### src/rtl/chunk_serializer.sv
// Splits a DATA_BITS word into NUM_CHUNKS chunks and streams them out over a
// valid/ready handshake, LSB-chunk-first or MSB-chunk-first per word.
module chunk_serializer #(
    parameter int CHUNK_BITS = 4,
    parameter int NUM_CHUNKS = 8,
    localparam int DATA_BITS = CHUNK_BITS * NUM_CHUNKS,
    localparam int IDX_BITS  = (NUM_CHUNKS > 1) ? $clog2(NUM_CHUNKS) : 1
) (
    input  logic                  clk,
    input  logic                  reset,
    input  logic                  in_valid,
    output logic                  in_ready,
    input  logic [DATA_BITS-1:0]  in_data,
    input  logic                  in_msb_first,
    output logic                  out_valid,
    input  logic                  out_ready,
    output logic [CHUNK_BITS-1:0] out_chunk,
    output logic                  out_last,
    output logic                  busy
);

    localparam logic [IDX_BITS-1:0] LAST_IDX = IDX_BITS'(NUM_CHUNKS - 1);

    typedef enum logic {
        IDLE  = 1'b0,
        SHIFT = 1'b1
    } state_t;

    state_t                state_reg;
    logic [DATA_BITS-1:0]  word_reg;
    logic                  msb_reg;
    logic [IDX_BITS-1:0]   cnt_reg;
    logic [CHUNK_BITS-1:0] chunk_reg;
    logic                  last_reg;

    logic                  transfer;
    logic                  load;
    logic [IDX_BITS-1:0]   step_cnt;
    logic [IDX_BITS-1:0]   step_idx;
    logic [IDX_BITS-1:0]   load_idx;

    logic [CHUNK_BITS-1:0] in_chunks   [NUM_CHUNKS];
    logic [CHUNK_BITS-1:0] held_chunks [NUM_CHUNKS];

    generate
        for (genvar gi = 0; gi < NUM_CHUNKS; gi++) begin : g_chunks
            assign in_chunks[gi]   = in_data[gi*CHUNK_BITS +: CHUNK_BITS];
            assign held_chunks[gi] = word_reg[gi*CHUNK_BITS +: CHUNK_BITS];
        end
    endgenerate

    assign out_valid = (state_reg == SHIFT);
    assign busy      = (state_reg == SHIFT);
    assign out_chunk = chunk_reg;
    assign out_last  = last_reg && out_valid;
    assign transfer  = out_valid && out_ready;
    // A new word may enter while the final chunk of the current one leaves.
    assign in_ready  = (state_reg == IDLE) || (transfer && last_reg);
    assign load      = in_valid && in_ready;

    always_comb begin
        step_cnt = cnt_reg + 1'b1;
        step_idx = msb_reg ? (LAST_IDX - step_cnt) : step_cnt;
        load_idx = in_msb_first ? LAST_IDX : '0;
    end

    always_ff @(posedge clk or posedge reset) begin
        if (reset) begin
            state_reg <= IDLE;
            word_reg  <= '0;
            msb_reg   <= 1'b0;
            cnt_reg   <= '0;
            chunk_reg <= '0;
            last_reg  <= 1'b0;
        end else if (load) begin
            state_reg <= SHIFT;
            word_reg  <= in_data;
            msb_reg   <= in_msb_first;
            cnt_reg   <= '0;
            chunk_reg <= in_chunks[load_idx];
            last_reg  <= (LAST_IDX == '0);
        end else if (transfer && last_reg) begin
            // Final chunk gone and nothing new: chunk/last hold their values.
            state_reg <= IDLE;
        end else if (transfer) begin
            cnt_reg   <= step_cnt;
            chunk_reg <= held_chunks[step_idx];
            last_reg  <= (step_cnt == LAST_IDX);
        end
    end

endmodule

### config.mk
export PLATFORM = asap7
export DESIGN_NAME = chunk_serializer
export DESIGN_NICKNAME = d
export VERILOG_FILES = /design/src/rtl/chunk_serializer.sv
export SDC_FILE = /design/constraint.sdc
export NUM_CORES = 1
export LEC_CHECK = 0
export ABC_AREA = 0
export BUFFER_PORTS_ARGS = -buffer_cell BUFx2_ASAP7_75t_R
export CORE_ASPECT_RATIO = 0.9
export CORE_MARGIN = 2.5
export CORE_UTILIZATION = 45
export CORNER = WC
export CTS_CLUSTER_DIAMETER = 30
export DETAILED_ROUTE_END_ITERATION = 7
export HOLD_SLACK_MARGIN = 2.0
export PLACE_DENSITY = 0.7
export SYNTH_ARGS = -nofsm -noshare
export SYNTH_HDL_FRONTEND = slang
export SYNTH_SLANG_ARGS = --single-unit
### constraint.sdc
# times in ps, capacitances in fF
create_clock -name clk -period 405 [get_ports clk]
set_input_delay 81 -clock clk [delete_from_list [all_inputs] [get_ports clk]]
set_output_delay 81 -clock clk [all_outputs]
set_load 2 [all_outputs]
==> results of run 1 <==
-- Yosys cell counts --
cell and count:
AND3x1 33, OA22x2 1, OR4x1 8, BUFx2 6
DFFASRHQNx1 42, BUFx5 1, XNOR2x2 2, AND2x2 5
BUFx6f 3, AOI21x1 2, XNOR2x1 1, AO32x1 5
NOR2x1 3, OA21x2 41, NAND2x1 45, INVx1 10
TIEHIx1 1, XOR2x2 1, NAND2x2 1, BUFx8 1
OAI21x1 1, AO21x1 5, INVx2 1, BUFx3 8
OAI22x1 2
-- path summary, 6_finish.rpt --
check,startpoint,endpoint,depth (start not counted)
setup / recovery,busy,word_reg[3],6
hold / removal,reset,word_reg[5],2
setup reg to reg,busy,word_reg[3],6
hold reg to reg,out_chunk[2],out_chunk[2],2
max in group asynchronous,reset,word_reg[25],3
min in group clk,in_data[16],word_reg[16],2
-- cell families after synthesis --
family / Yosys count / synth area share
buf+inv: 30 / 0.07059
compound gates: 57 / 0.1791
simple gates: 95 / 0.2536
other cells: 1 / 0.001307
xor+xnor: 4 / 0.01961
flops: 42 / 0.4758
-- area by class of cell --
| cell class | instances | area (um2) |
|---|---|---|
| Fill cell | 418 | 30.36 |
| Sequential cell | 42 | 15.92 |
| Clock inverter | 1 | 0.07290 |
| Tie cell | 42 | 1.837 |
| Clock buffer | 7 | 0.5103 |
| Tap cell | 58 | 1.691 |
| Timing Repair Buffer | 59 | 4.593 |
| Inverter | 11 | 0.5103 |
| Multi-Input combinational cell | 156 | 15.12 |
-- through the flow --
stage,util,hold WS [ps],std cells
floorplan,-,88.01,270
CTS,0.5656,13.73,373
global placement,0.5563,99.42,364
detailed placement,0.5563,100.4,364
finish,0.5701,14.82,376
global route,0.5701,9.897,376
-- per-layer routing --
layer | vias up | wire [um] | track usage
M6 | 0 | 0 | 0
M5 | 0 | 56 | 0.02772
M2 | 1302 | 263 | 0.1005
M4 | 31 | 74 | 0.01864
M7 | - | 0 | 0
M3 | 148 | 302 | 0.07863
M1 | 908 | - | -
-- critical path, stage by stage (launching register included) --
cell	delay [ps]
DFFASRHQNx1	119
AOI21x1	45
INVx2	24
BUFx6f	31
NAND2x2	31
BUFx3	65
OA21x2	48
-- repair_timing --
| item | CTS | global route |
|---|---|---|
| gates resized for setup | 0 | 4 |
| hold buffers | 0 | 0 |
| endpoints found under the setup margin | 3 | 7 |
| setup buffers | 1 | 3 |
-- report_power, final --
part	leakage (nW)	switching [mW]	internal, mW	total (mW)
Combinational	243	0.145	0.157	0.303
Sequential	112	0.0324	0.169	0.201
Clock	7.66	0.0302	0.0145	0.0447
==> results.py, run 1 <==
metrics = {
    "clock_network": {
        "clock-root-buffer": "BUFx2",
        "cts_made_buffers": 5,
        "ctsHtreeMaxLevel": 2,
        "clock_path_buffers": 2,
        "cts_tree": "built",
        "clk_pin_slew_ps": 60,
        "clock_sinks": 42,
        "clk_latency_ps": 82,
    },
    "pwr": {
        "vdd_drop_max_mv": 4.191,
        "p_per_area_nw_per_um2": 13630,
        "power.total_mw": 0.5485,
        "p_leak_nw": 362.5,
    },
    "finish": {
        "drive_gt1_frac": 0.3805,
        "final_common_cell": "BUFx2",
        "final_area_um2": 40.26,
        "nets": 354,
        "final_cell_mix": "BUFx2 (58), NAND2x1 (45), DFFASRHQNx1 (42), TIEHIx1 (42), OA21x2 (41)",
        "syn_to_final_growth_pct": 20.31,
        "largest_reg_flops": 32,
        "antenna_cells": 0,
    },
    "place": {
        "gp_congestion": 0.5355,
        "numPortBuffers": 44,
        "post-place-ws_ps": 5.837,
        "dp_hpwl_um": 544.1,
        "placedInstanceArea_um2": 39.28,
    },
    "logic_synthesis": {
        "synth_area_leaders": "DFFASRHQNx1 (48%), OA21x2 (13%), NAND2x1 (12%)",
        "synth.cell_area_um2": 33.46,
        "yosysTopAreaCell": "DFFASRHQNx1",
        "yosysUniqueCellTypes": 25,
        "yosysTopAreaCellShare": 0.4758,
        "synth_area_per_cell_um2": 0.1461,
        "synthCells": 229,
        "ys_ff_latch": 42,
        "seq_area_frac_synth": 0.4758,
        "yosysWarnings": 1,
    },
    "critical_path": {
        "worstPathRequired_ps": 461,
        "crit_type": "register to register",
        "rrSetupSlack_ps": 9,
        "cp-start-kind": "register",
        "crit_fanout": 16,
        "end_kind": "register",
        "cp_data_arrival_time_ps": 451,
    },
    "worst_hold_path": {
        "min_path_type": "input pin to asynchronous set/reset pin",
    },
    "global_routing": {
        "grt_max_degree": 29,
        "grt_pass1_wl_um": 1104,
        "grt.overflow.total": 0,
        "grt_usage": 0.04561,
        "grt_pass1_vias": 2190,
    },
    "flow_run": {
        "maxCapViolations": 0,
    },
    "routing": {
        "drt_iter0_drc": 89,
        "first_pass_iters": 3,
        "drtAntennaViolNets": 0,
        "routed_wl_um": 696,
        "routed-via-count": 2389,
        "via_per_inst": 6.354,
        "wl_per_cell_um": 1.851,
        "drcViolationCount": 0,
    },
    "run_status": {
        "status": "finished clean",
    },
    "sta": {
        "setup_ws_ps": 9.451,
        "fmax_mhz": 2528,
        "finalSetupTns_ps": 0,
        "fin_crit_sh": 0.9767,
        "finalHoldViolCount": 0,
        "relSlewSlack": 0.4735,
        "setup_viol": 0,
        "fin_skew_ps": 10.38,
        "drv_slew": 0,
        "max_slew.worst_pin.slew_ps": 168.5,
        "rsz0062_at_grt": "true",
        "period_needed_ps": 395.5,
    },
    "die": {
        "die-area_um2": 185.7,
        "row_count": 29,
        "core_area_um2": 70.61,
        "start_util": 0.4739,
        "pin_count": 45,
        "die_x_um": 14.09,
        "die_height_um": 13.18,
    },
}
Power figures use the tool's default switching activity.
==> inputs of run 2 (changes only) <==
- REMOVE_ABC_BUFFERS: default -> 1
==> run 2 against run 1 <==
- routed wire length down 1.0%
- die area did not move
- critical endpoint is now out_chunk[1]
- largest cell class unchanged
- register-to-register slack is essentially flat
- core utilization up 0.14 points
- critical path type unchanged
- combinational power is essentially flat
==> results.py, run 2 (synthesized netlist as in run 1, its figures left out) <==
metrics = {
    "run_status": {
        "status": "finished clean",
    },
    "pwr": {
        "internal_power_mw": 0.3399,
        "pwr-share-comb": 0.550,
        "p_per_area_nw_per_um2": 13590,
        "seq_power_share": 0.369,
        "p_leak_nw": 361.7,
        "swShare": 0.3795,
        "clkPwrFrac": 0.081,
        "vdd_drop_max_mv": 3.799,
        "switchingPower_mw": 0.2081,
    },
    "sta": {
        "period_needed_ps": 395.3,
        "relSlewSlack": 0.4449,
        "setup_viol": 0,
        "max_slew.worst_pin.slew_ps": 177.6,
        "rsz0062_at_grt": "false",
        "finalHoldViolCount": 0,
        "fmax_mhz": 2530,
        "fin_skew_ps": 8.703,
        "fin_crit_sh": 0.9760,
        "drv_slew": 0,
    },
    "clock_network": {
        "clock-root-buffer": "BUFx2",
        "clock_sinks": 42,
        "clock_path_buffers": 2,
        "cts_tree": "built",
        "clk_latency_ps": 81,
        "clk_pin_slew_ps": 59,
        "ctsHoldBuffers": 0,
        "cts_made_buffers": 5,
        "ctsHtreeMaxLevel": 2,
    },
    "critical_path": {
        "cp-startpoint": "cnt_reg[0]",
        "slowest_delay_ps": 120,
        "crit_fanout": 5,
        "cp-start-kind": "register",
        "cp_data_arrival_time_ps": 450,
        "end_kind": "register",
        "critPathTopFamily": "flip-flops",
        "worstPathRequired_ps": 459,
        "cpMaxStageDelayCell": "DFFASRHQNx1",
        "r2r_start": "cnt_reg[0]",
        "crit_type": "register to register",
        "path_cells": "BUFx2 > NOR2x1 > XNOR2x2 > OA21x2 > NAND2x1 > AO32x1",
        "crit_buf_inv": 1,
    },
    "finish": {
        "register_area_um2": 15.92,
        "fill_cells": 392,
        "multi_input_area_um2": 15.12,
        "instances_no_fill": 377,
        "antenna_cells": 0,
        "largest_reg_flops": 32,
        "syn_to_final_growth_pct": 20.61,
        "fin_util": 0.5715,
        "nets": 355,
        "final_common_cell": "BUFx2",
        "final_cell_mix": "BUFx2 (62), NAND2x1 (45), DFFASRHQNx1 (42), TIEHIx1 (42), OA21x2 (41)",
        "drive_gt1_frac": 0.3856,
    },
    "routing": {
        "wl_per_cell_um": 1.828,
        "drt_iter0_drc": 74,
        "drtAntennaViolNets": 0,
        "drcViolationCount": 0,
        "via_per_inst": 6.233,
        "routed-via-count": 2350,
        "first_pass_iters": 4,
        "routed_wl_um": 689,
    },
    "place": {
        "numPortBuffers": 44,
        "gp_congestion": 0.5383,
        "place_inst": 369,
        "dp_hpwl_um": 547,
    },
    "flow_run": {
        "maxCapViolations": 0,
    },
    "die": {
        "pin_count": 45,
        "die_height_um": 13.18,
        "die-area_um2": 185.7,
        "die_x_um": 14.09,
        "core_area_um2": 70.61,
        "start_util": 0.4739,
        "row_count": 29,
    },
    "worst_hold_path": {
        "hp-start": "in_data[13]",
        "min_path_type": "input pin to register",
    },
    "global_routing": {
        "grt_usage": 0.04503,
        "grt_max_degree": 27,
        "grt_pass1_vias": 2248,
        "grt.overflow.total": 0,
        "grt_pass1_wl_um": 1097,
    },
}
[run 2: final timing paths]
| path | to | slack (ps) | cells past startpoint |
|---|---|---|---|
| setup / recovery | out_chunk[1] | 10 | 6 |
| hold / removal | word_reg[13] | 22 | 2 |
| setup reg to reg | out_chunk[1] | 10 | 6 |
| hold reg to reg | out_chunk[3] | 101 | 2 |
| max in group asynchronous | word_reg[8] | 249 | 3 |
| min in group asynchronous | word_reg[25] | 34 | 2 |
[run 2: cell type report]
type	count	share of cell area
multi-input cells	156	0.3746
flip-flops and latches	42	0.3945
clock inverters	1	0.001806
tie cells	42	0.04552
clock buffers	7	0.01264
inverters	11	0.01301
well taps	58	0.04191
repair buffers	60	0.1160
[run 2: power by group through the flow]
stage | Clock (mW) | Sequential [mW] | Combinational (mW)
3_5_place_dp | 0 | 0.206 | 0.299
2_1_floorplan | 0 | 0.209 | 0.237
3_3_place_gp | 0 | 0.206 | 0.296
5_1_grt | 0.0480 | 0.206 | 0.315
6_report | 0.0445 | 0.203 | 0.301
4_1_cts | 0.0454 | 0.203 | 0.301
[run 2: metrics by stage]
step / instance area, um2 / TNS, ps / power, mW / hold slack [ps] / setup slack (ps)
floorplan: 33.39 / -3780 / 0.4456 / 88.01 / -134.6
global placement: 39.77 / 0 / 0.5020 / 101.9 / 12.32
detailed placement: 39.77 / 0 / 0.5049 / 101.4 / 9.568
CTS: 40.43 / 0 / 0.5495 / 21.59 / 1.314
global route: 40.36 / 0 / 0.5688 / 16.86 / 3.442
finish: 40.36 / 0 / 0.5484 / 22.49 / 9.726
[run 2: metal layers]
metal / track usage / up-vias / wire length [um] / part of all wire
M4: 0.02699 / 19 / 93 / 0.13
M7: 0 / - / 0 / 0
M6: 0 / 0 / 0 / 0
M2: 0.1027 / 1291 / 273 / 0.40
M3: 0.07943 / 130 / 300 / 0.44
M1: - / 910 / - / -
M5: 0.01258 / 0 / 22 / 0.032
[run 2: repair_timing]
action,in CTS,in global routing
endpoints found under the hold margin,0,0
setup buffers,2,0
setup endpoints to repair,1,5
pin swaps,1,0
resized for setup,0,2
